Note: the PDK is modified. The flow below ran on IHP SG13G2 with a modified .lib file, in which the cells' delays, pin capacitances and power were randomly rescaled. The results are therefore not those of the original IHP SG13G2. The other PDK files (.lef, .gds, wire RC) are unchanged.

### config.mk
export PLATFORM = ihp-sg13g2
export DESIGN_NAME = edge_event_arbiter_flat
export DESIGN_NICKNAME = d
export VERILOG_FILES = /design/src/rtl/edge_event_arbiter_if.sv /design/src/rtl/edge_event_arbiter.sv /design/src/flat_wrapper.sv
export SDC_FILE = /design/constraint.sdc
export NUM_CORES = 1
export LEC_CHECK = 0
export ABC_AREA = 1
export BUFFER_PORTS_ARGS = -buffer_cell sg13g2_buf_2
export CELL_PAD_IN_SITES_DETAIL_PLACEMENT = 1
export CELL_PAD_IN_SITES_GLOBAL_PLACEMENT = 1
export CORE_AREA = 20 20 107 110
export DETAILED_ROUTE_END_ITERATION = 10
export DIE_AREA = 0 0 127 130
export GPL_TIMING_DRIVEN = 0
export LIB_FILES = /design/modified/sg13g2_stdcell_typ_1p20V_25C.lib
export PLACE_DENSITY = 0.69
export SYNTH_ARGS = -nofsm -noshare
export SYNTH_HDL_FRONTEND = slang
export SYNTH_SLANG_ARGS = --single-unit
### constraint.sdc
create_clock -name clk -period 1.2 [get_ports clk]
set_input_delay 0.18 -clock clk [delete_from_list [all_inputs] [get_ports clk]]
set_output_delay 0.18 -clock clk [all_outputs]
set_load 0.01 [all_outputs]
### src/rtl/edge_event_arbiter_if.sv
// ============================================================================
//  Module   : edge_event_arbiter_if
//  Purpose  : Groups the arbiter's channel inputs, configuration masks,
//             overflow status and the valid/ready event port.
//  Revision : 1.0  initial release
// ============================================================================
`default_nettype none

interface edge_event_arbiter_if #(
  parameter int NUM_CH = 4,
  parameter int ID_W   = 2
) ();

  logic [NUM_CH-1:0] signal_in;
  logic [NUM_CH-1:0] rise_en;
  logic [NUM_CH-1:0] fall_en;
  logic              evt_valid;
  logic              evt_ready;
  logic [ID_W-1:0]   evt_ch;
  logic              evt_rise;
  logic [NUM_CH-1:0] overflow;
  logic              ovf_clear;

  // Arbiter side: produces events and overflow status.
  modport master (
    input  signal_in,
    input  rise_en,
    input  fall_en,
    input  evt_ready,
    input  ovf_clear,
    output evt_valid,
    output evt_ch,
    output evt_rise,
    output overflow
  );

  // Environment / consumer side.
  modport slave (
    output signal_in,
    output rise_en,
    output fall_en,
    output evt_ready,
    output ovf_clear,
    input  evt_valid,
    input  evt_ch,
    input  evt_rise,
    input  overflow
  );

endinterface

`default_nettype wire

### src/rtl/edge_event_arbiter.sv
// ============================================================================
//  Module   : edge_event_arbiter
//  Purpose  : Detects rising/falling edges on NUM_CH synchronous inputs,
//             keeps one pending event per channel and serialises them onto
//             a single valid/ready port with round-robin fairness. Edges
//             dropped because a slot is occupied set sticky overflow bits.
//  Revision : 1.0  initial release
// ============================================================================
`default_nettype none

module edge_event_arbiter #(
  parameter int NUM_CH = 4,
  parameter int ID_W   = 2
) (
  input  logic                  clk,
  input  logic                  rst,
  edge_event_arbiter_if.master  bus
);

  localparam logic [ID_W-1:0]   c_LAST_CH = ID_W'(NUM_CH - 1);
  localparam logic [NUM_CH-1:0] c_ONE     = NUM_CH'(1);

  typedef enum logic [0:0] {
    ST_IDLE  = 1'b0,
    ST_OFFER = 1'b1
  } state_t;

  // Registered state
  state_t            r_state;
  logic [NUM_CH-1:0] r_prev;
  logic [NUM_CH-1:0] r_pending;
  logic [NUM_CH-1:0] r_ptype;
  logic [NUM_CH-1:0] r_overflow;
  logic              r_evt_valid;
  logic [ID_W-1:0]   r_evt_ch;
  logic              r_evt_rise;
  logic [ID_W-1:0]   r_rr_ptr;

  // Combinational
  state_t            w_state_next;
  logic [NUM_CH-1:0] w_rise;
  logic [NUM_CH-1:0] w_fall;
  logic [NUM_CH-1:0] w_qual;
  logic [NUM_CH-1:0] w_drop;
  logic [NUM_CH-1:0] w_drain;
  logic [NUM_CH-1:0] w_pending_next;
  logic [NUM_CH-1:0] w_ptype_next;
  logic              w_found;
  logic [ID_W-1:0]   w_winner;
  logic              w_load;
  logic              w_release;

  // Channel index reached by stepping 'off' positions past 'base', modulo NUM_CH.
  function automatic logic [ID_W-1:0] rr_index(input logic [ID_W-1:0] base, input int off);
    int sum;
    sum = int'(base) + off;
    if (sum >= NUM_CH) sum = sum - NUM_CH;
    return sum[ID_W-1:0];
  endfunction

  // Per-channel edge qualification and next-slot computation. A slot that is
  // drained this cycle is free to accept a new edge, so no overflow occurs.
  for (genvar i = 0; i < NUM_CH; i++) begin : g_ch
    assign w_rise[i]         = bus.signal_in[i] & ~r_prev[i];
    assign w_fall[i]         = ~bus.signal_in[i] & r_prev[i];
    assign w_qual[i]         = (w_rise[i] & bus.rise_en[i]) | (w_fall[i] & bus.fall_en[i]);
    assign w_drop[i]         = w_qual[i] & r_pending[i] & ~w_drain[i];
    assign w_pending_next[i] = w_qual[i] | (r_pending[i] & ~w_drain[i]);
    assign w_ptype_next[i]   = (w_qual[i] & ~w_drop[i]) ? w_rise[i] : r_ptype[i];
  end

  // Round-robin search: walk offsets from NUM_CH down to 1 so the closest
  // pending channel after the last grant overwrites farther ones.
  always_comb begin
    w_found  = 1'b0;
    w_winner = '0;
    for (int k = NUM_CH; k >= 1; k--) begin
      if (r_pending[rr_index(r_rr_ptr, k)]) begin
        w_found  = 1'b1;
        w_winner = rr_index(r_rr_ptr, k);
      end
    end
  end

  // Next-state logic: decide when to load a new winner or retire the offer.
  always_comb begin
    w_state_next = r_state;
    w_load       = 1'b0;
    w_release    = 1'b0;
    case (r_state)
      ST_IDLE: begin
        if (w_found) begin
          w_load       = 1'b1;
          w_state_next = ST_OFFER;
        end
      end
      ST_OFFER: begin
        if (r_evt_valid && bus.evt_ready) begin
          if (w_found) begin
            w_load = 1'b1;
          end else begin
            w_release    = 1'b1;
            w_state_next = ST_IDLE;
          end
        end
      end
      default: w_state_next = ST_IDLE;
    endcase
  end

  assign w_drain = w_load ? (c_ONE << w_winner) : '0;

  // FSM state register.
  always_ff @(posedge clk or posedge rst) begin
    if (rst) r_state <= ST_IDLE;
    else     r_state <= w_state_next;
  end

  // Edge history and pending slots.
  always_ff @(posedge clk or posedge rst) begin
    if (rst) begin
      r_prev    <= '0;
      r_pending <= '0;
      r_ptype   <= '0;
    end else begin
      r_prev    <= bus.signal_in;
      r_pending <= w_pending_next;
      r_ptype   <= w_ptype_next;
    end
  end

  // Sticky overflow; a new drop wins over a same-cycle clear.
  always_ff @(posedge clk or posedge rst) begin
    if (rst) r_overflow <= '0;
    else     r_overflow <= (bus.ovf_clear ? '0 : r_overflow) | w_drop;
  end

  // Registered event port and round-robin pointer.
  always_ff @(posedge clk or posedge rst) begin
    if (rst) begin
      r_evt_valid <= 1'b0;
      r_evt_ch    <= '0;
      r_evt_rise  <= 1'b0;
      r_rr_ptr    <= c_LAST_CH;
    end else if (w_load) begin
      r_evt_valid <= 1'b1;
      r_evt_ch    <= w_winner;
      r_evt_rise  <= r_ptype[w_winner];
      r_rr_ptr    <= w_winner;
    end else if (w_release) begin
      r_evt_valid <= 1'b0;
    end
  end

  assign bus.evt_valid = r_evt_valid;
  assign bus.evt_ch    = r_evt_ch;
  assign bus.evt_rise  = r_evt_rise;
  assign bus.overflow  = r_overflow;

endmodule

`default_nettype wire
### src/flat_wrapper.sv
// flat-port wrapper written by rule: the top's interface ports become plain ports
module edge_event_arbiter_flat 
#(
  parameter int NUM_CH = 4,
  parameter int ID_W   = 2
)
  (clk, rst, bus_signal_in, bus_rise_en, bus_fall_en, bus_evt_ready, bus_ovf_clear, bus_evt_valid, bus_evt_ch, bus_evt_rise, bus_overflow);
  edge_event_arbiter_if #(.NUM_CH(NUM_CH), .ID_W(ID_W)) bus_i ();
  input  logic clk;
  input  logic rst;
  input wire logic [$bits(bus_i.signal_in)-1:0] bus_signal_in;
  input wire logic [$bits(bus_i.rise_en)-1:0] bus_rise_en;
  input wire logic [$bits(bus_i.fall_en)-1:0] bus_fall_en;
  input wire logic [$bits(bus_i.evt_ready)-1:0] bus_evt_ready;
  input wire logic [$bits(bus_i.ovf_clear)-1:0] bus_ovf_clear;
  output wire logic [$bits(bus_i.evt_valid)-1:0] bus_evt_valid;
  output wire logic [$bits(bus_i.evt_ch)-1:0] bus_evt_ch;
  output wire logic [$bits(bus_i.evt_rise)-1:0] bus_evt_rise;
  output wire logic [$bits(bus_i.overflow)-1:0] bus_overflow;
  assign bus_i.signal_in = bus_signal_in;
  assign bus_i.rise_en = bus_rise_en;
  assign bus_i.fall_en = bus_fall_en;
  assign bus_i.evt_ready = bus_evt_ready;
  assign bus_i.ovf_clear = bus_ovf_clear;
  assign bus_evt_valid = bus_i.evt_valid;
  assign bus_evt_ch = bus_i.evt_ch;
  assign bus_evt_rise = bus_i.evt_rise;
  assign bus_overflow = bus_i.overflow;
  edge_event_arbiter #(.NUM_CH(NUM_CH), .ID_W(ID_W)) u_core (.clk(clk), .rst(rst), .bus(bus_i));
endmodule
### ihp-sg13g2_excerpts/config.mk
# From ihp-sg13g2/config.mk (excerpt)
# A value set with ?= is a default, which the design's own settings replace.
export DONT_USE_CELLS += \
sg13g2_lgcp_1 \
sg13g2_sighold \
sg13g2_slgcp_1 \
sg13g2_dfrbp_2
export MIN_ROUTING_LAYER    ?= Metal2
export MAX_ROUTING_LAYER    ?= Metal5
### ihp-sg13g2_excerpts/tech.lef
# From ihp-sg13g2/lef/sg13g2_tech.lef (excerpt)
LAYER Metal1
  TYPE ROUTING ;
  DIRECTION HORIZONTAL ;
  PITCH 0.42 ;
  WIDTH 0.16 ;
END Metal1
LAYER Metal2
  TYPE ROUTING ;
  DIRECTION VERTICAL ;
  PITCH 0.48 ;
  WIDTH 0.20 ;
END Metal2
LAYER Metal3
  TYPE ROUTING ;
  DIRECTION HORIZONTAL ;
  PITCH 0.42 ;
  WIDTH 0.20 ;
END Metal3
LAYER Metal4
  TYPE ROUTING ;
  DIRECTION VERTICAL ;
  PITCH 0.48 ;
  WIDTH 0.20 ;
END Metal4
LAYER Metal5
  TYPE ROUTING ;
  DIRECTION HORIZONTAL ;
  PITCH 0.42 ;
  WIDTH 0.20 ;
END Metal5
# From ihp-sg13g2/lef/sg13g2_stdcell.lef (excerpt)
SITE CoreSite
  CLASS CORE ;
  SIZE 0.48 BY 3.78 ;
END CoreSite
### ihp-sg13g2_excerpts/setRC.tcl
# From ihp-sg13g2/setRC.tcl (excerpt)
# kohm/um and pF/um, for estimates until the routed wires are extracted.
set_layer_rc -layer Metal2 -resistance 2.53519E-03 -capacitance 1.69121E-04
set_layer_rc -layer Metal3 -resistance 1.54329E-03 -capacitance 1.82832E-04
set_layer_rc -layer Metal4 -resistance 6.31424E-04 -capacitance 1.66454E-04
set_layer_rc -layer Metal5 -resistance 6.84051E-04 -capacitance 8.57431E-05
set_wire_rc -signal -resistance 2.07259E-03 -capacitance 1.73072E-04
set_wire_rc -clock -resistance 2.48603E-03 -capacitance 1.44812E-04
### ihp-sg13g2_excerpts/modified/cells.lib
/* modified .lib (not the original values) */
/* Excerpt of the modified library that the flow read. Cells: for some kinds of gate, the type with
   the most instances after synthesis of run 1. Some cells of the worst setup path after layout of
   run 1 are included. Some of that path's arcs have their delay table, with only the index points
   near the path's slews and loads. Further tables are examples, with their first few index points
   only. Everything else is left out. */
/* /design/modified/sg13g2_stdcell_typ_1p20V_25C.lib (modified) */
library (sg13g2_stdcell_typ_1p20V_25C) {
  delay_model : table_lookup;
  capacitive_load_unit (1,pf);
  leakage_power_unit : "1pW";
  time_unit : "1ns";
  voltage_unit : "1V";
  nom_voltage : 1.2;
  power_lut_template (POWER_7x7ds1) {
    variable_1 : input_transition_time;
    variable_2 : total_output_net_capacitance;
  }
  lu_table_template (TIMING_DELAY_7x7ds1) {
    variable_1 : input_net_transition;
    variable_2 : total_output_net_capacitance;
  }
  power_lut_template (passive_POWER_7x1ds1) {
    variable_1 : input_transition_time;
  }
  cell (sg13g2_a21oi_1) {
    area : 9.072;
    cell_leakage_power : 192.321;
    pin (Y) {
      direction : "output";
      function : "!((A1*A2)+B1)";
      max_capacitance : 0.3;
    }
    pin (A1) {
      direction : "input";
      capacitance : 0.00322489;
      rise_capacitance : 0.00319493;
      fall_capacitance : 0.00325485;
    }
    pin (A2) {
      direction : "input";
      capacitance : 0.00326295;
      rise_capacitance : 0.00331253;
      fall_capacitance : 0.00321338;
    }
    pin (B1) {
      direction : "input";
      capacitance : 0.00307977;
      rise_capacitance : 0.00315522;
      fall_capacitance : 0.00300434;
    }
  }
  cell (sg13g2_a21oi_2) {
    area : 14.5152;
    pin (Y) {
      direction : "output";
      function : "!((A1*A2)+B1)";
      max_capacitance : 0.6;
      timing () {
        related_pin : "A1";
        timing_sense : negative_unate;
        timing_type : combinational;
        cell_fall (TIMING_DELAY_7x7ds1) {
          index_1 ("0.0186, 0.0966");
          index_2 ("0.001, 0.0468");
          values ( \
            "0.0310413, 0.114921", \
            "0.0548026, 0.151068" \
          );
        }
      }
    }
    pin (A1) {
      direction : "input";
      capacitance : 0.00621995;
      rise_capacitance : 0.00616118;
      fall_capacitance : 0.00627872;
    }
    pin (A2) {
      direction : "input";
      capacitance : 0.0065059;
      rise_capacitance : 0.00660336;
      fall_capacitance : 0.00640844;
    }
    pin (B1) {
      direction : "input";
      capacitance : 0.00603492;
      rise_capacitance : 0.00618637;
      fall_capacitance : 0.00588346;
    }
  }
  cell (sg13g2_and2_1) {
    area : 9.072;
    cell_leakage_power : 183.021;
    pin (X) {
      direction : "output";
      function : "(A*B)";
      max_capacitance : 0.3;
      timing () {
        related_pin : "A";
        timing_sense : positive_unate;
        timing_type : combinational;
        cell_rise (TIMING_DELAY_7x7ds1) {
          index_1 ("0.0186, 0.0966, 0.174");
          index_2 ("0.001, 0.0234");
          values ( \
            "0.053038, 0.108066", \
            "0.0787898, 0.134596", \
            "0.0956888, 0.152156" \
          );
        }
      }
    }
    pin (A) {
      direction : "input";
      capacitance : 0.00254256;
      rise_capacitance : 0.00254437;
      fall_capacitance : 0.00254074;
    }
    pin (B) {
      direction : "input";
      capacitance : 0.00253612;
      rise_capacitance : 0.0025895;
      fall_capacitance : 0.00248274;
    }
  }
  cell (sg13g2_buf_16) {
    area : 45.36;
    cell_leakage_power : 2729.22;
    pin (X) {
      direction : "output";
      function : "A";
      max_capacitance : 4.8;
    }
    pin (A) {
      direction : "input";
      capacitance : 0.0179024;
      rise_capacitance : 0.0182026;
      fall_capacitance : 0.0176022;
    }
  }
  cell (sg13g2_buf_2) {
    area : 9.072;
    pin (X) {
      direction : "output";
      function : "A";
      max_capacitance : 0.6;
      timing () {
        related_pin : "A";
        timing_sense : positive_unate;
        timing_type : combinational;
        cell_rise (TIMING_DELAY_7x7ds1) {
          index_1 ("0.0186, 0.0966, 0.174");
          index_2 ("0.001, 0.0468");
          values ( \
            "0.0622358, 0.140084", \
            "0.103794, 0.182843", \
            "0.130684, 0.211376" \
          );
        }
      }
    }
    pin (A) {
      direction : "input";
      capacitance : 0.00275022;
      rise_capacitance : 0.00279615;
      fall_capacitance : 0.0027043;
    }
  }
  cell (sg13g2_dfrbpq_1) {
    area : 48.9888;
    cell_leakage_power : 658.566;
    pin (Q) {
      direction : "output";
      function : "IQ";
      max_capacitance : 0.3;
    }
    pin (CLK) {
      direction : "input";
      capacitance : 0.00240962;
      rise_capacitance : 0.00258333;
      fall_capacitance : 0.00220696;
      internal_power () {
        rise_power (passive_POWER_7x1ds1) {
          index_1 ("0.0186, 0.0966");
          values ( \
            "0.00629668, 0.00607648" \
          );
        }
      }
    }
    pin (D) {
      direction : "input";
      capacitance : 0.00123507;
      rise_capacitance : 0.00122629;
      fall_capacitance : 0.00124386;
    }
    pin (RESET_B) {
      direction : "input";
      capacitance : 0.00442539;
      rise_capacitance : 0.00443403;
      fall_capacitance : 0.00441819;
    }
    ff (IQ,IQN) {
      clear : "RESET_B'";
      clocked_on : "CLK";
      next_state : "D";
    }
  }
  cell (sg13g2_dfrbpq_2) {
    area : 50.8032;
    pin (Q) {
      direction : "output";
      function : "IQ";
      max_capacitance : 0.6;
      timing () {
        related_pin : "CLK";
        timing_sense : non_unate;
        timing_type : rising_edge;
        cell_rise (TIMING_DELAY_7x7ds1) {
          index_1 ("0.0186, 0.0966");
          index_2 ("0.001, 0.0468");
          values ( \
            "0.132308, 0.189004", \
            "0.161972, 0.21866" \
          );
        }
      }
    }
    pin (CLK) {
      direction : "input";
      capacitance : 0.00241778;
      rise_capacitance : 0.00259179;
      fall_capacitance : 0.00221477;
    }
    pin (D) {
      direction : "input";
      capacitance : 0.00123825;
      rise_capacitance : 0.0012296;
      fall_capacitance : 0.00124692;
    }
    pin (RESET_B) {
      direction : "input";
      capacitance : 0.00446373;
      rise_capacitance : 0.00447274;
      fall_capacitance : 0.00445622;
    }
    ff (IQ,IQN) {
      clear : "RESET_B'";
      clocked_on : "CLK";
      next_state : "D";
    }
  }
  cell (sg13g2_inv_1) {
    area : 5.4432;
    cell_leakage_power : 79.384;
    pin (Y) {
      direction : "output";
      function : "!(A)";
      max_capacitance : 0.3;
      internal_power () {
        related_pin : "A";
        rise_power (POWER_7x7ds1) {
          index_1 ("0.0186, 0.0966, 0.174");
          index_2 ("0.001, 0.0234");
          values ( \
            "0.00151837, 0.00195253", \
            "0.00151792, 0.00171085", \
            "0.0017014, 0.00165515" \
          );
        }
      }
    }
    pin (A) {
      direction : "input";
      capacitance : 0.0028101;
      rise_capacitance : 0.00286082;
      fall_capacitance : 0.0027594;
    }
  }
  cell (sg13g2_inv_2) {
    area : 7.2576;
    pin (Y) {
      direction : "output";
      function : "!(A)";
      max_capacitance : 0.6;
      timing () {
        related_pin : "A";
        timing_sense : negative_unate;
        timing_type : combinational;
        cell_rise (TIMING_DELAY_7x7ds1) {
          index_1 ("0.0186, 0.0966, 0.174");
          index_2 ("0.001, 0.0468, 0.078");
          values ( \
            "0.0164513, 0.0775579, 0.117345", \
            "0.0309704, 0.116579, 0.157961", \
            "0.0380204, 0.147297, 0.193645" \
          );
        }
      }
    }
    pin (A) {
      direction : "input";
      capacitance : 0.00556138;
      rise_capacitance : 0.00566087;
      fall_capacitance : 0.00546188;
    }
  }
  cell (sg13g2_nand2_1) {
    area : 7.2576;
    cell_leakage_power : 110.494;
    pin (Y) {
      direction : "output";
      function : "!(A*B)";
      max_capacitance : 0.3;
      internal_power () {
        related_pin : "B";
        rise_power (POWER_7x7ds1) {
          index_1 ("0.0186, 0.0966");
          index_2 ("0.001, 0.0234");
          values ( \
            "0.00113171, 0.00121731", \
            "0.0010432, 0.00113833" \
          );
        }
      }
    }
    pin (A) {
      direction : "input";
      capacitance : 0.00314566;
      rise_capacitance : 0.00319113;
      fall_capacitance : 0.0031002;
    }
    pin (B) {
      direction : "input";
      capacitance : 0.00324615;
      rise_capacitance : 0.00337467;
      fall_capacitance : 0.00311762;
    }
  }
  cell (sg13g2_nand2_2) {
    area : 10.8864;
    pin (Y) {
      direction : "output";
      function : "!(A*B)";
      max_capacitance : 0.6;
      timing () {
        related_pin : "A";
        timing_sense : negative_unate;
        timing_type : combinational;
        cell_rise (TIMING_DELAY_7x7ds1) {
          index_1 ("0.0966, 0.174, 0.3294");
          index_2 ("0.001, 0.0468");
          values ( \
            "0.0397513, 0.131939", \
            "0.0488823, 0.166222", \
            "0.059829, 0.219656" \
          );
        }
      }
    }
    pin (A) {
      direction : "input";
      capacitance : 0.00609487;
      rise_capacitance : 0.0061958;
      fall_capacitance : 0.00599394;
    }
    pin (B) {
      direction : "input";
      capacitance : 0.00622731;
      rise_capacitance : 0.00648802;
      fall_capacitance : 0.00596661;
    }
  }
  cell (sg13g2_nor2_1) {
    area : 7.2576;
    cell_leakage_power : 168.335;
    pin (Y) {
      direction : "output";
      function : "!(A+B)";
      max_capacitance : 0.3;
    }
    pin (A) {
      direction : "input";
      capacitance : 0.00343597;
      rise_capacitance : 0.00340376;
      fall_capacitance : 0.00346817;
    }
    pin (B) {
      direction : "input";
      capacitance : 0.00329854;
      rise_capacitance : 0.00338183;
      fall_capacitance : 0.00321523;
    }
  }
  cell (sg13g2_nor2_2) {
    area : 10.8864;
    pin (Y) {
      direction : "output";
      function : "!(A+B)";
      max_capacitance : 0.3;
      timing () {
        related_pin : "A";
        timing_sense : negative_unate;
        timing_type : combinational;
        cell_fall (TIMING_DELAY_7x7ds1) {
          index_1 ("0.0186, 0.0966, 0.174");
          index_2 ("0.001, 0.0234");
          values ( \
            "0.0222261, 0.0477679", \
            "0.0459565, 0.086448", \
            "0.0593036, 0.112601" \
          );
        }
      }
      timing () {
        related_pin : "B";
        timing_sense : negative_unate;
        timing_type : combinational;
        cell_fall (TIMING_DELAY_7x7ds1) {
          index_1 ("0.0186, 0.0966, 0.174");
          index_2 ("0.001, 0.0234");
          values ( \
            "0.0185717, 0.0447538", \
            "0.0363153, 0.0818268", \
            "0.0456669, 0.106092" \
          );
        }
      }
    }
    pin (A) {
      direction : "input";
      capacitance : 0.00655775;
      rise_capacitance : 0.00650609;
      fall_capacitance : 0.00660942;
    }
    pin (B) {
      direction : "input";
      capacitance : 0.00633288;
      rise_capacitance : 0.00649877;
      fall_capacitance : 0.00616699;
    }
  }
  cell (sg13g2_o21ai_1) {
    area : 9.072;
    cell_leakage_power : 239.35;
    pin (Y) {
      direction : "output";
      function : "!((A1+A2)*B1)";
      max_capacitance : 0.3;
      timing () {
        related_pin : "A1";
        timing_sense : negative_unate;
        timing_type : combinational;
        cell_rise (TIMING_DELAY_7x7ds1) {
          index_1 ("0.0186, 0.0966, 0.174");
          index_2 ("0.001, 0.0234");
          values ( \
            "0.0701836, 0.234808", \
            "0.100116, 0.268834", \
            "0.119578, 0.297953" \
          );
        }
      }
    }
    pin (A1) {
      direction : "input";
      capacitance : 0.00394471;
      rise_capacitance : 0.00405309;
      fall_capacitance : 0.00383634;
    }
    pin (A2) {
      direction : "input";
      capacitance : 0.0039085;
      rise_capacitance : 0.00412722;
      fall_capacitance : 0.00368978;
    }
    pin (B1) {
      direction : "input";
      capacitance : 0.00375527;
      rise_capacitance : 0.00386056;
      fall_capacitance : 0.00364998;
    }
  }
}
The following results are with the modified .lib, not the original.
Cells and area after synthesis of run 1, for the excerpt's cell types.
Instances and area: nand2_1 (count 30, area 217.7 um^2); inv_1 (count 26, area 141.5 um^2); dfrbpq_1 (count 23, area 1126.7 um^2); nand2_2 (count 18, area 196.0 um^2); nor2_1 (count 17, area 123.4 um^2); a21oi_1 (count 15, area 136.1 um^2); nor2_2 (count 9, area 98.0 um^2); a21oi_2 (count 8, area 116.1 um^2); o21ai_1 (count 5, area 45.4 um^2); inv_2 (count 2, area 14.5 um^2); buf_16 (count 1, area 45.4 um^2); and2_1 (count 1, area 9.1 um^2); other types (8) (count 28, area 288.5 um^2); total (count 183, area 2558.3 um^2).

Cell delays on the worst setup path of the routed design of run 1. Loads are pin plus wire capacitance. Wire resistance can move a delay away from a plain table lookup.

Path type: reg2reg. Clock arrival at the launching flip-flop: 0.2120 ns.

Arcs: dfrbpq_2 (arc CLK to Q, edges rise to rise, wire delay to the input 0.0000 ns, input slew 0.0448 ns, fanout 3, output load 0.0371 pF, arc delay 0.1866 ns, arrival at the output 0.3986 ns); buf_2 (arc A to X, edges rise to rise, wire delay to the input 0.0005 ns, input slew 0.0675 ns, fanout 2, output load 0.0109 pF, arc delay 0.1053 ns, arrival at the output 0.5044 ns); nor2_2 (arc A to Y, edges rise to fall, wire delay to the input 0.0001 ns, input slew 0.0387 ns, fanout 2, output load 0.0125 pF, arc delay 0.0434 ns, arrival at the output 0.5478 ns); nor2_2 (arc A to Y, edges fall to rise, wire delay to the input 0.0002 ns, input slew 0.0478 ns, fanout 4, output load 0.0251 pF, arc delay 0.1150 ns, arrival at the output 0.6630 ns); nor2_2 (arc B to Y, edges rise to fall, wire delay to the input 0.0004 ns, input slew 0.1108 ns, fanout 2, output load 0.0097 pF, arc delay 0.0567 ns, arrival at the output 0.7201 ns); inv_2 (arc A to Y, edges fall to rise, wire delay to the input 0.0001 ns, input slew 0.0362 ns, fanout 1, output load 0.0066 pF, arc delay 0.0278 ns, arrival at the output 0.7481 ns); nand2_2 (arc A to Y, edges rise to fall, wire delay to the input 0.0000 ns, input slew 0.0216 ns, fanout 3, output load 0.0241 pF, arc delay 0.0812 ns, arrival at the output 0.8293 ns); a21oi_2 (arc B1 to Y, edges fall to rise, wire delay to the input 0.0004 ns, input slew 0.0836 ns, fanout 4, output load 0.0347 pF, arc delay 0.1446 ns, arrival at the output 0.9742 ns); nor2_2 (arc B to Y, edges rise to fall, wire delay to the input 0.0002 ns, input slew 0.1448 ns, fanout 1, output load 0.0091 pF, arc delay 0.0619 ns, arrival at the output 1.0363 ns); nor2_2 (arc B to Y, edges fall to rise, wire delay to the input 0.0001 ns, input slew 0.0429 ns, fanout 3, output load 0.0165 pF, arc delay 0.0822 ns, arrival at the output 1.1186 ns); nand3_1 (arc A to Y, edges rise to fall, wire delay to the input 0.0001 ns, input slew 0.0806 ns, fanout 1, output load 0.0103 pF, arc delay 0.1267 ns, arrival at the output 1.2454 ns); nand2_2 (arc A to Y, edges fall to rise, wire delay to the input 0.0002 ns, input slew 0.1136 ns, fanout 3, output load 0.0158 pF, arc delay 0.0734 ns, arrival at the output 1.3190 ns); a21oi_2 (arc A1 to Y, edges rise to fall, wire delay to the input 0.0001 ns, input slew 0.0580 ns, fanout 1, output load 0.0088 pF, arc delay 0.0583 ns, arrival at the output 1.3774 ns); nor2_2 (arc B to Y, edges fall to rise, wire delay to the input 0.0001 ns, input slew 0.0431 ns, fanout 1, output load 0.0025 pF, arc delay 0.0397 ns, arrival at the output 1.4172 ns).

Arrival time: 1.4172 ns. Required time: 1.3238 ns. Slack: -0.0934 ns.

The following results are with the modified .lib, not the original.
==> qor.txt, run 1 <==
Setup violators final -> 11
Hold Fails Final Rpt -> 0
WL/cell -> 22.8 um
CTS Hold Bufs -> 0
Most frequent cell after synthesis -> nand2_1
Worst Slack Setup Final -> -0.0934 ns
Full die area -> 0.0165 mm2
Sw frac -> 21.9%
Vias -> 1236
Total power -> 0.00104 W
Die W -> 127 um
Commonest cells post-synth -> nand2_1 (30), inv_1 (26), dfrbpq_1 (23)
Hold slack -> 0.0559 ns
CTS sink cnt -> 23
N_diodes -> 0
Seq/Total Area, Yosys -> 44.0%
Non-Filler Instances -> 231
Syn Std Cell Area -> 0.00256 mm2
Post-synth top area cell -> dfrbpq_1
Grt total ovfl -> 0
Largest net degree at the start of global routing -> 9
Distinct cells, synth -> 20
Sequential cell area -> 0.00113 mm2
Die Y-Extent -> 130 um
Register-to-register setup slack -> -0.09 ns
Period Utilization, post-route -> 108%
Drt first pass iters -> 4
Clock-pin transition on the worst setup and hold timing paths -> 0.05 ns
VDD IR max -> 0.00402 V
RSZ-0062 raised after global routing -> yes
Ys flop type -> dfrbpq_1
DRC -> 0
Mapped Cells -> 183
Part of the power in registers -> 61.2%
Ys Warns -> 1
Max-fanout violation count -> 0
Core Util, Final -> 42.5%
Worst slew pin tran -> 0.214 ns
Placed inst area -> 0.00281 mm2
IO Port Bufs -> 23
Yosys reg bits -> 23
GRT Overall Usage -> 4.52%
H-Tree Depth -> 2
Final Skew -> 0.00169 ns
Synthesized area per cell -> 14.0 um2
Area Overhead vs Synth -> 24.9%
Dpl cells -> 212
Worst-Skew Late Latency -> 0.21 ns
Clk buf depth -> 2
# rows -> 23
Crit-path max FO -> 4
Status -> complete, but fails checks
Slew Limit Fails -> 0
Crit. End Element -> flop
Critical path class -> reg2reg
I/O pin total -> 24
Antenna violations before repair -> 0
Nets -> 248
TritonCTS buffer count -> 5
Placer's final routability congestion estimate -> 0.492
Initial drt markers -> 48
Relative slew margins -> 91.5%
Achievable frequency -> 773 MHz
Leakage -> 500 nW
Clk pwr share -> 29.6%
Req. time, crit path -> 1.32 ns
Critical path launch point type -> flop
FILL cells -> 556
Post-DP HPWL -> 3920 um
Maxcap violations -> 0
Crit path arrival time -> 1.42 ns
Via-to-Cell Ratio -> 5.35
Initial core utilization -> 34.1%
First-pass GRT wire length -> 8270 um
Vias in the first global route -> 1340
Area of the multi-input gates -> 0.00125 mm2
Pint -> 0.000809 W
Antenna viol nets, final -> 0
Fraction of layout cells with a size suffix above 1 -> 39.8%
Comb pwr share -> 9.2%
Core area -> 0.00751 mm2
Design Area, Final -> 0.00320 mm2
Largest cells by area after synthesis -> dfrbpq_1 (44%), nand2_1 (8.5%), nand2_2 (7.7%)
Syn_nets -> 199
Well-Tap Cells -> 0
Top cell type's share of synthesized area -> 44.0%
Worst min path class -> in2reg
Final Critical Period -> 1.29 ns
CTS tree -> built
Final WL -> 5280 um
Switch Pwr -> 0.000228 W
PD cells -> 325 mW/mm2
Violated checks -> setup timing
Root Buffer -> buf_4
placed cells by master, fill, tap and decap left out, drive strengths merged:
cell type  instances
nor3               6
a21o               4
a21oi             23
nand2b             5
inv               30
nand3              9
nor2b              1
dfrbpq            23
buf               49
o21ai              5
a22oi              1
and2               1
nor2              26
nand2             48
worst paths after layout:
check	startpoint	endpoint	cells past startpoint
max	u_core.r_rr_ptr[0]$_DFFE_PP1P_	u_core.r_ptype[1]$_DFFE_PP0P_	13
min	bus_signal_in[3]	u_core.r_prev[3]$_DFF_PP0_	1
max reg2reg	u_core.r_rr_ptr[0]$_DFFE_PP1P_	u_core.r_ptype[1]$_DFFE_PP0P_	13
min reg2reg	u_core.r_ptype[2]$_DFFE_PP0P_	u_core.r_ptype[2]$_DFFE_PP0P_	2
min in group asynchronous	rst	u_core.r_pending[1]$_DFF_PP0_	3
max in group asynchronous	rst	u_core.r_prev[2]$_DFF_PP0_	4
state kept, by name (all words and copies together) (netlist names):
register	flops
u_core.bus.overflow	4
u_core.r_pending	4
u_core.r_prev	4
u_core.r_ptype	4
u_core.bus.evt_ch	2
u_core.r_rr_ptr	2
u_core.bus.evt_rise	1
u_core.bus.evt_valid	1
u_core.r_state	1
cells by family after synthesis:
family / Yosys count / share of synthesized area (%)
compound gates: 33 / 14.0
flops: 23 / 44.0
buf+inv: 31 / 8.72
simple gates: 96 / 33.2
timing repair:
| item | 4_1_cts | 5_1_grt |
|---|---|---|
| hold endpoints to repair | 0 | 0 |
| pin swaps | 8 | 6 |
| setup buffers | 12 | 1 |
| gates resized for setup | 12 | 15 |
| setup endpoints to repair | 18 | 18 |
metrics by stage:
stage	setup TNS, ns	setup slack [ns]
3_3_place_gp	-0.635	-0.0970
4_1_cts	-0.193	-0.0372
3_5_place_dp	-7.50	-0.539
2_1_floorplan	0	0.104
5_1_grt	-2.28	-0.190
6_report	-0.535	-0.0934
layout make-up:
class / count / area share, %
Multi-Input combinational cell: 129 / 39.2
Timing Repair Buffer: 42 / 16.0
Sequential cell: 23 / 35.3
Inverter: 30 / 5.62
Buffer: 1 / 1.42
Clock buffer: 6 / 2.50
routing by layer:
layer	share of wire, %	vias to the layer above	wire length (um)	GRT usage (%)
Metal5	0	-	0	0
Metal1	-	695	-	-
Metal4	1.2	0	64	0
Metal3	39	10	2050	6.70
Metal2	60	531	3160	12.0
worst max-delay path: stages (launching register included):
cell and delay, ns:
dfrbpq_2 0.19, buf_2 0.11, nor2_2 0.04, nor2_2 0.12
nor2_2 0.06, inv_2 0.03, nand2_2 0.08, a21oi_2 0.14
nor2_2 0.06, nor2_2 0.08, nand3_1 0.13, nand2_2 0.07
a21oi_2 0.06, nor2_2 0.04
power by group through the flow:
stage | combinational, W | clock, W | sequential (W)
floorplan | 0.0000491 | 0 | 0.000639
global placement | 0.0000924 | 0 | 0.000641
detailed placement | 0.0000969 | 0 | 0.000642
CTS | 0.0000976 | 0.000316 | 0.000636
global route | 0.000108 | 0.000345 | 0.000640
finish | 0.0000951 | 0.000307 | 0.000635
No activity file was read; power rests on OpenSTA's default activity.
==> run 2, diff against run 1 <==
ABC_AREA = default   (was 1)
CORE_AREA = 20 20 101 104   (was 20 20 107 110)
DIE_AREA = 0 0 121 124   (was 0 0 127 130)
PLACE_DENSITY = 0.61   (was 0.69)
The following results are with the modified .lib, not the original.
==> run 2 against run 1 <==
- die area decreased by 9.1%
- synthesized area decreased by 26%
- synthesized cell count decreased by 46%
- the flow still finishes with violations (setup timing)
- hold slack improved by 0.0067 ns
- register-to-register slack improved by 0.09 ns
- first-iteration DRC count decreased by 40%
- fmax increased by 7.7%
- clock skew increased by 0.0015 ns
- wire length decreased by 28%
==> qor.txt, run 2 <==
Root Buffer -> buf_4 (unchanged)
Nets -> 157 (was 248)
Top cell type's share of synthesized area -> 59.4% (was 44.0%)
Setup violators final -> 1 (was 11)
Max-fanout violation count -> 0 (unchanged)
Post-synth top area cell -> dfrbpq_1 (unchanged)
DRC -> 0 (unchanged)
PD cells -> 439 mW/mm2 (was 325 mW/mm2)
Via-to-Cell Ratio -> 6.04 (was 5.35)
Clock-pin transition on the worst setup and hold timing paths -> 0.05 ns (about the same)
CTS Hold Bufs -> 0 (unchanged)
Vias in the first global route -> 907 (was 1340)
Commonest cells post-synth -> dfrbpq_1 (23), nand2_1 (11), nor2b_1 (11) (was nand2_1 (30), inv_1 (26), dfrbpq_1 (23))
Worst slack, placed -> -0.160 ns (was -0.539 ns)
Drt first pass iters -> 4 (unchanged)
Die W -> 121 um (was 127 um)
Ys Warns -> 1 (unchanged)
Yosys reg bits -> 23 (unchanged)
Crit path arrival time -> 1.33 ns (was 1.42 ns)
Status -> complete, but fails checks (unchanged)
Full die area -> 0.0150 mm2 (was 0.0165 mm2)
Syn Std Cell Area -> 0.00190 mm2 (was 0.00256 mm2)
Antenna violations before repair -> 0 (unchanged)
Most frequent cells in the layout -> buf_2 (23), dfrbpq_1 (19), buf_1 (13) (was buf_2 (26), inv_1 (25), nand2_1 (25))
Worst-Skew Late Latency -> 0.22 ns (was 0.21 ns)
GRT Overall Usage -> 3.67% (was 4.52%)
Well-Tap Cells -> 0 (unchanged)
IO Port Bufs -> 23 (unchanged)
Vias -> 846 (was 1236)
Grt total ovfl -> 0 (unchanged)
Maxcap violations -> 0 (unchanged)
Commonest non-fill, non-tap cell in the layout -> buf_2 (unchanged)
Synthesized area per cell -> 19.2 um2 (was 14.0 um2)
Critical path class -> reg2reg (unchanged)
Slew Limit Fails -> 0 (unchanged)
N_diodes -> 0 (unchanged)
Crit path launch -> u_core.r_rr_ptr[1]$_DFFE_PP1P_ (was u_core.r_rr_ptr[0]$_DFFE_PP1P_)
Die Y-Extent -> 124 um (was 130 um)
# rows -> 21 (was 23)
Final Critical Period -> 1.20 ns (was 1.29 ns)
Area fraction in compound gates after synthesis -> 9.93% (was 14.0%)
Violated checks -> setup timing (unchanged)
Area Overhead vs Synth -> 21.2% (was 24.9%)
Post-DP HPWL -> 2770 um (was 3920 um)
H-Tree Depth -> 2 (unchanged)
Req. time, crit path -> 1.33 ns (was 1.32 ns)
Mapped Cells -> 99 (was 183)
Fraction of layout cells with a size suffix above 1 -> 29.3% (was 39.8%)
Worst Slack Setup Final -> -0.000803 ns (was -0.0934 ns)
Mux cell area share after synthesis -> 8.80% (was 0%)
Leakage -> 481 nW (was 500 nW)
Hold Fails Final Rpt -> 0 (unchanged)
Crit. End Element -> flop (unchanged)
WL/cell -> 27.0 um (was 22.8 um)
Dpl cells -> 126 (was 212)
Worst slew pin tran -> 0.257 ns (was 0.214 ns)
First-pass GRT wire length -> 5840 um (was 8270 um)
Xor/xnor cell area share of the yosys netlist -> 0% (unchanged)
Initial drt markers -> 29 (was 48)
VDD IR max -> 0.00344 V (was 0.00402 V)
Seq/Total Area, Yosys -> 59.4% (was 44.0%)
Initial core utilization -> 29.6% (was 34.1%)
Largest cells by area after synthesis -> dfrbpq_1 (59%), mux2_1 (5.7%), nor2b_1 (5.3%) (was dfrbpq_1 (44%), nand2_1 (8.5%), nand2_2 (7.7%))
Placer's final routability congestion estimate -> 0.500 (was 0.492)
Final WL -> 3780 um (was 5280 um)
Crit-path max FO -> 5 (was 4)
TritonCTS buffer count -> 5 (unchanged)
Reg2Reg Launch Point -> u_core.r_rr_ptr[1]$_DFFE_PP1P_ (was u_core.r_rr_ptr[0]$_DFFE_PP1P_)
HP Start -> bus_signal_in[1] (was bus_signal_in[3])
Critical path launch point type -> flop (unchanged)
Relative slew margins -> 89.8% (was 91.5%)
CTS tree -> built (unchanged)
Path depth of the worst reg2reg path -> 6 (was 13)
Core Util, Final -> 35.9% (was 42.5%)
TNS Setup -> -0.000803 ns (was -0.535 ns)
Worst min path class -> in2reg (unchanged)
Period Utilization, post-route -> 100% (was 108%)
RSZ-0062 raised after global routing -> yes (unchanged)
Clk buf depth -> 2 (unchanged)
Syn_nets -> 115 (was 199)
Antenna viol nets, final -> 0 (unchanged)
I/O pin total -> 24 (unchanged)
Simple-Gate Fraction of Synth Area -> 20.2% (was 33.2%)
Achievable frequency -> 833 MHz (was 773 MHz)
Core area -> 0.00640 mm2 (was 0.00751 mm2)
Largest family of logic cells by synthesized area -> simple AND/OR/NAND/NOR gates (unchanged)
Ys flop type -> dfrbpq_1 (unchanged)
Non-Filler Instances -> 140 (was 231)
CTS sink cnt -> 23 (unchanged)
Distinct cells, synth -> 21 (was 20)
Hold Path Cell Cnt -> 1 (unchanged)
Final Skew -> 0.00315 ns (was 0.00169 ns)
Largest net degree at the start of global routing -> 9 (unchanged)
Most frequent cell after synthesis -> dfrbpq_1 (was nand2_1)
-- run 2: cell types whose count changed after synthesis, sizes merged, moves of 2 or more --
cell and change:
nand2 -37, inv -24, nor2 -23, a21oi -20
nor2b +10, mux2 +7, nor3 -6, a22oi +5
nand3 -4, o21ai +4, a21o -3, and2 +2
-- run 2: metrics by stage --
stage	cell area (um2)	hold WS, ns	power (W)
3_3_place_gp	2110	0.240	0.000701
5_1_grt	2300	0.0445	0.00106
3_5_place_dp	2140	0.244	0.000708
4_1_cts	2250	0.0549	0.00103
2_1_floorplan	1900	0.205	0.000659
6_report	2300	0.0626	0.00101
-- run 2: what timing repair did --
action | in CTS | in global routing
setup buffers | 3 | 5
pin swaps | 3 | 6
endpoints found under the setup margin | 6 | 5
resized for setup | 2 | 6
-- run 2: worst paths after layout --
path                                                     to  slack [ns]
hold reg to reg            u_core.bus.overflow[0]$_DFF_PP0_        0.26
setup reg to reg              u_core.r_ptype[3]$_DFFE_PP0P_     -0.0008
min in group asynchronous    u_core.r_rr_ptr[1]$_DFFE_PP1P_        0.30
hold / removal                   u_core.r_prev[1]$_DFF_PP0_        0.06
max in group asynchronous  u_core.bus.overflow[1]$_DFF_PP0_        0.58
setup / recovery              u_core.r_ptype[3]$_DFFE_PP0P_     -0.0008
-- run 2: power breakdown --
| group | switching, W | internal, W |
|---|---|---|
| Clock | 0.000152 | 0.000157 |
| Combinational | 0.0000396 | 0.0000444 |
| Sequential | 0.0000163 | 0.000599 |
-- run 2: cell type report --
cell class / instances / area [um2]
clock buffers: 6 / 79.8
fillers: 457 / 4100
inverters: 6 / 32.7
multi-input cells: 70 / 758
flip-flops and latches: 23 / 1130
repair buffers: 35 / 296
-- run 2: layer usage --
metal	up-vias	wire (um)	GRT usage [%]	part of all wire, %
Metal2	389	2020	8.59	54
Metal5	-	0	0	0
Metal3	10	1710	6.29	45
Metal1	447	-	-	-
Metal4	0	42	0	1.1
-- run 2: kinds of logic (layout without fill, tap and decap cells) --
group           after synthesis  after routing
flops                        23             23
simple gates                 43             43
mux                           8              8
compound gates               19             19
buf+inv                       6             47
-- run 2: critical path: stages, from the launching register on --
cell and delay (ns):
dfrbpq_2 0.17, nand2b_2 0.11, or2_2 0.11, nand4_1 0.21, o21ai_1 0.21, nor2b_2 0.15, mux2_1 0.15
==> run 3, diff against run 2 <==
MAX_ROUTING_LAYER = Metal4   (was default)
PLACE_DENSITY = 0.58   (was 0.61)
SKIP_LAST_GASP = 1   (was default)
clock period = 1.27 ns   (was 1.2 ns; I/O delays follow)
The following results are with the modified .lib, not the original.
==> run 3 against run 2 <==
- the flow now finishes without violations
- clock skew grew 0.0024 ns
- critical path depth stayed put
- clock-buffer cell count stayed put
- critical path type unchanged
- hold slack improved by 0.015 ns
- global-route usage rose by 1.2 points
- largest power group unchanged
- register-to-register slack gained 0.04 ns
- sequential share of layout area rose by 0.83 points
- final cell count fell by 3.6%
==> qor.txt, run 3 (same netlist as run 2, synthesis figures left out) <==
Register-to-register setup slack -> 0.04 ns (was -0.0008 ns)
Pint -> 0.000756 W (was 0.000801 W)
WL/cell -> 26.7 um (was 27.0 um)
Vias in the first global route -> 915 (was 907)
Worst min path class -> in2reg (unchanged)
Hold Fails Final Rpt -> 0 (unchanged)
Sum of buffers and inverters on the critical path -> 0 (unchanged)
Core Util, Final -> 35.1% (was 35.9%)
First-pass GRT wire length -> 5630 um (was 5840 um)
Period Utilization, post-route -> 96.8% (was 100%)
H-Tree Depth -> 2 (unchanged)
Status -> finished clean (was complete, but fails checks)
TNS Setup -> 0 ns (was -0.000803 ns)
Comb pwr share -> 8.3% (about the same)
Grt total ovfl -> 0 (unchanged)
Critical path launch point type -> flop (unchanged)
RSZ-0062 raised after global routing -> yes (unchanged)
Full die area -> 0.0150 mm2 (unchanged)
Final WL -> 3600 um (was 3780 um)
Slowest-stage cell, CP -> nand4_1 (unchanged)
Clk buf depth -> 2 (unchanged)
Antenna violations before repair -> 0 (unchanged)
CP peak stage delay -> 0.22 ns (was 0.21 ns)
Crit path arrival time -> 1.35 ns (was 1.33 ns)
Area Overhead vs Synth -> 18.5% (was 21.2%)
Core area -> 0.00640 mm2 (unchanged)
Gr busiest metal -> Metal2 (unchanged)
Slew Limit Fails -> 0 (unchanged)
Relative slew margins -> 89.8% (about the same)
Switch Pwr -> 0.000196 W (was 0.000208 W)
Die Y-Extent -> 124 um (unchanged)
Critical path class -> reg2reg (unchanged)
Placer's final routability congestion estimate -> 0.621 (was 0.500)
Final Skew -> 0.00555 ns (was 0.00315 ns)
Most frequent cells in the layout -> buf_2 (23), dfrbpq_1 (23), nor2b_1 (11), nand2_1 (11), o21ai_1 (9) (was buf_2 (23), dfrbpq_1 (19), buf_1 (13))
CTS tree -> built (unchanged)
Vias -> 804 (was 846)
Well-Tap Cells -> 0 (unchanged)
Crit. End Element -> flop (unchanged)
Achievable frequency -> 814 MHz (was 833 MHz)
CTS Hold Bufs -> 0 (unchanged)
Worst slack, placed -> -0.0910 ns (was -0.160 ns)
Metal3 Track Usage GR -> 5.71% (was 6.29%)
Initial drt markers -> 37 (was 29)
VDD IR max -> 0.00269 V (was 0.00344 V)
Maxcap violations -> 0 (unchanged)
Crit path max-delay family -> simple AND/OR/NAND/NOR gates (unchanged)
# rows -> 21 (unchanged)
Worst Slack Setup Final -> 0.0413 ns (was -0.000803 ns)
Worst-Skew Late Latency -> 0.22 ns (about the same)
Crit-path max FO -> 5 (unchanged)
Setup violators final -> 0 (was 1)
Post-DP HPWL -> 2820 um (was 2770 um)
Part of the power in registers -> 61.0% (about the same)
GRT Overall Usage -> 4.85% (was 3.67%)
N_diodes -> 0 (unchanged)
Leakage -> 482 nW (was 481 nW)
Worst path cell trace -> nand2b_2, a21o_2, nand4_1, o21ai_1, nor2b_1, mux2_1 (was nand2b_2, or2_2, nand4_1, o21ai_1, nor2b_2, mux2_1)
Via-to-Cell Ratio -> 5.96 (was 6.04)
Nets -> 152 (was 157)
Fraction of layout cells with a size suffix above 1 -> 25.2% (was 29.3%)
Antenna viol nets, final -> 0 (unchanged)
CTS sink cnt -> 23 (unchanged)
Die W -> 121 um (unchanged)
TritonCTS buffer count -> 5 (unchanged)
Root Buffer -> buf_4 (unchanged)
Final Critical Period -> 1.23 ns (was 1.20 ns)
Clock-pin transition on the worst setup and hold timing paths -> 0.05 ns (about the same)
Req. time, crit path -> 1.39 ns (was 1.33 ns)
PD cells -> 424 mW/mm2 (was 439 mW/mm2)
Sw frac -> 20.6% (about the same)
Clk pwr share -> 30.8% (was 30.7%)
Metal4 Resource Use GR -> 0% (unchanged)
Largest net degree at the start of global routing -> 9 (unchanged)
Drt first pass iters -> 4 (unchanged)
DRC -> 0 (unchanged)
IO Port Bufs -> 23 (unchanged)
I/O pin total -> 24 (unchanged)
Initial core utilization -> 29.6% (unchanged)
Total power -> 0.000953 W (was 0.00101 W)
GRT Metal2 Usage -> 8.62% (was 8.59%)
Worst slew pin tran -> 0.257 ns (about the same)
Max-fanout violation count -> 0 (unchanged)
[run 3: cell count changes in the layout (fill, tap and decap cells not counted), sizes merged]
cell / delta
buf: -5
[run 3: worst paths after layout]
check                      cells past startpoint                                to                              from
hold reg to reg                                2  u_core.bus.evt_ch[0]$_DFFE_PP0P_  u_core.bus.evt_ch[0]$_DFFE_PP0P_
min in group asynchronous                      3    u_core.r_rr_ptr[0]$_DFFE_PP1P_                               rst
max in group asynchronous                      4  u_core.bus.evt_ch[1]$_DFFE_PP0P_                               rst
setup reg to reg                               6     u_core.r_ptype[3]$_DFFE_PP0P_    u_core.r_rr_ptr[1]$_DFFE_PP1P_
setup / recovery                               6     u_core.r_ptype[3]$_DFFE_PP0P_    u_core.r_rr_ptr[1]$_DFFE_PP1P_
hold / removal                                 1        u_core.r_prev[2]$_DFF_PP0_                  bus_signal_in[2]
[run 3: worst register-to-register path, stage delays in order (launching register included)]
cell and delay, ns:
dfrbpq_1 0.19, nand2b_2 0.12, a21o_2 0.10, nand4_1 0.22, o21ai_1 0.19, nor2b_1 0.14
mux2_1 0.16
[run 3: repair_timing]
action                                  in CTS  in global routing
setup buffers                                2                  1
resized for setup                            0                  1
endpoints found under the setup margin       2                 12
pin swaps                                    2                  1
cloned                                       0                  0
[run 3: layout make-up]
cell class	count	area [um2]
Inverter	6	32.7
Timing Repair Buffer	30	259
Sequential cell	23	1130
Fill cell	465	4150
Multi-Input combinational cell	70	749
Clock buffer	6	79.8
[run 3: per-stage QoR]
stage               instance area (um2)  instances  hold slack, ns
floorplan                          1900         99           0.216
global placement                   2110        122           0.244
detailed placement                 2140        126           0.243
CTS                                2230        134          0.0664
global route                       2250        135          0.0555
finish                             2250        135          0.0776
[run 3: layer usage]
metal | share of wire, % | wire (um)
Metal2 | 54 | 1940
Metal3 | 44 | 1590
Metal4 | 1.9 | 70
Metal5 | 0 | 0
[run 3: power by group through the flow]
stage	clock network (W)	logic, W	registers [W]
final	0.000293	0.0000787	0.000581
after global routing	0.000332	0.0000877	0.000584
after CTS	0.000306	0.0000809	0.000582
after detailed placement	0	0.0000813	0.000588
after global placement	0	0.0000754	0.000587
after floorplan	0	0.0000367	0.000586
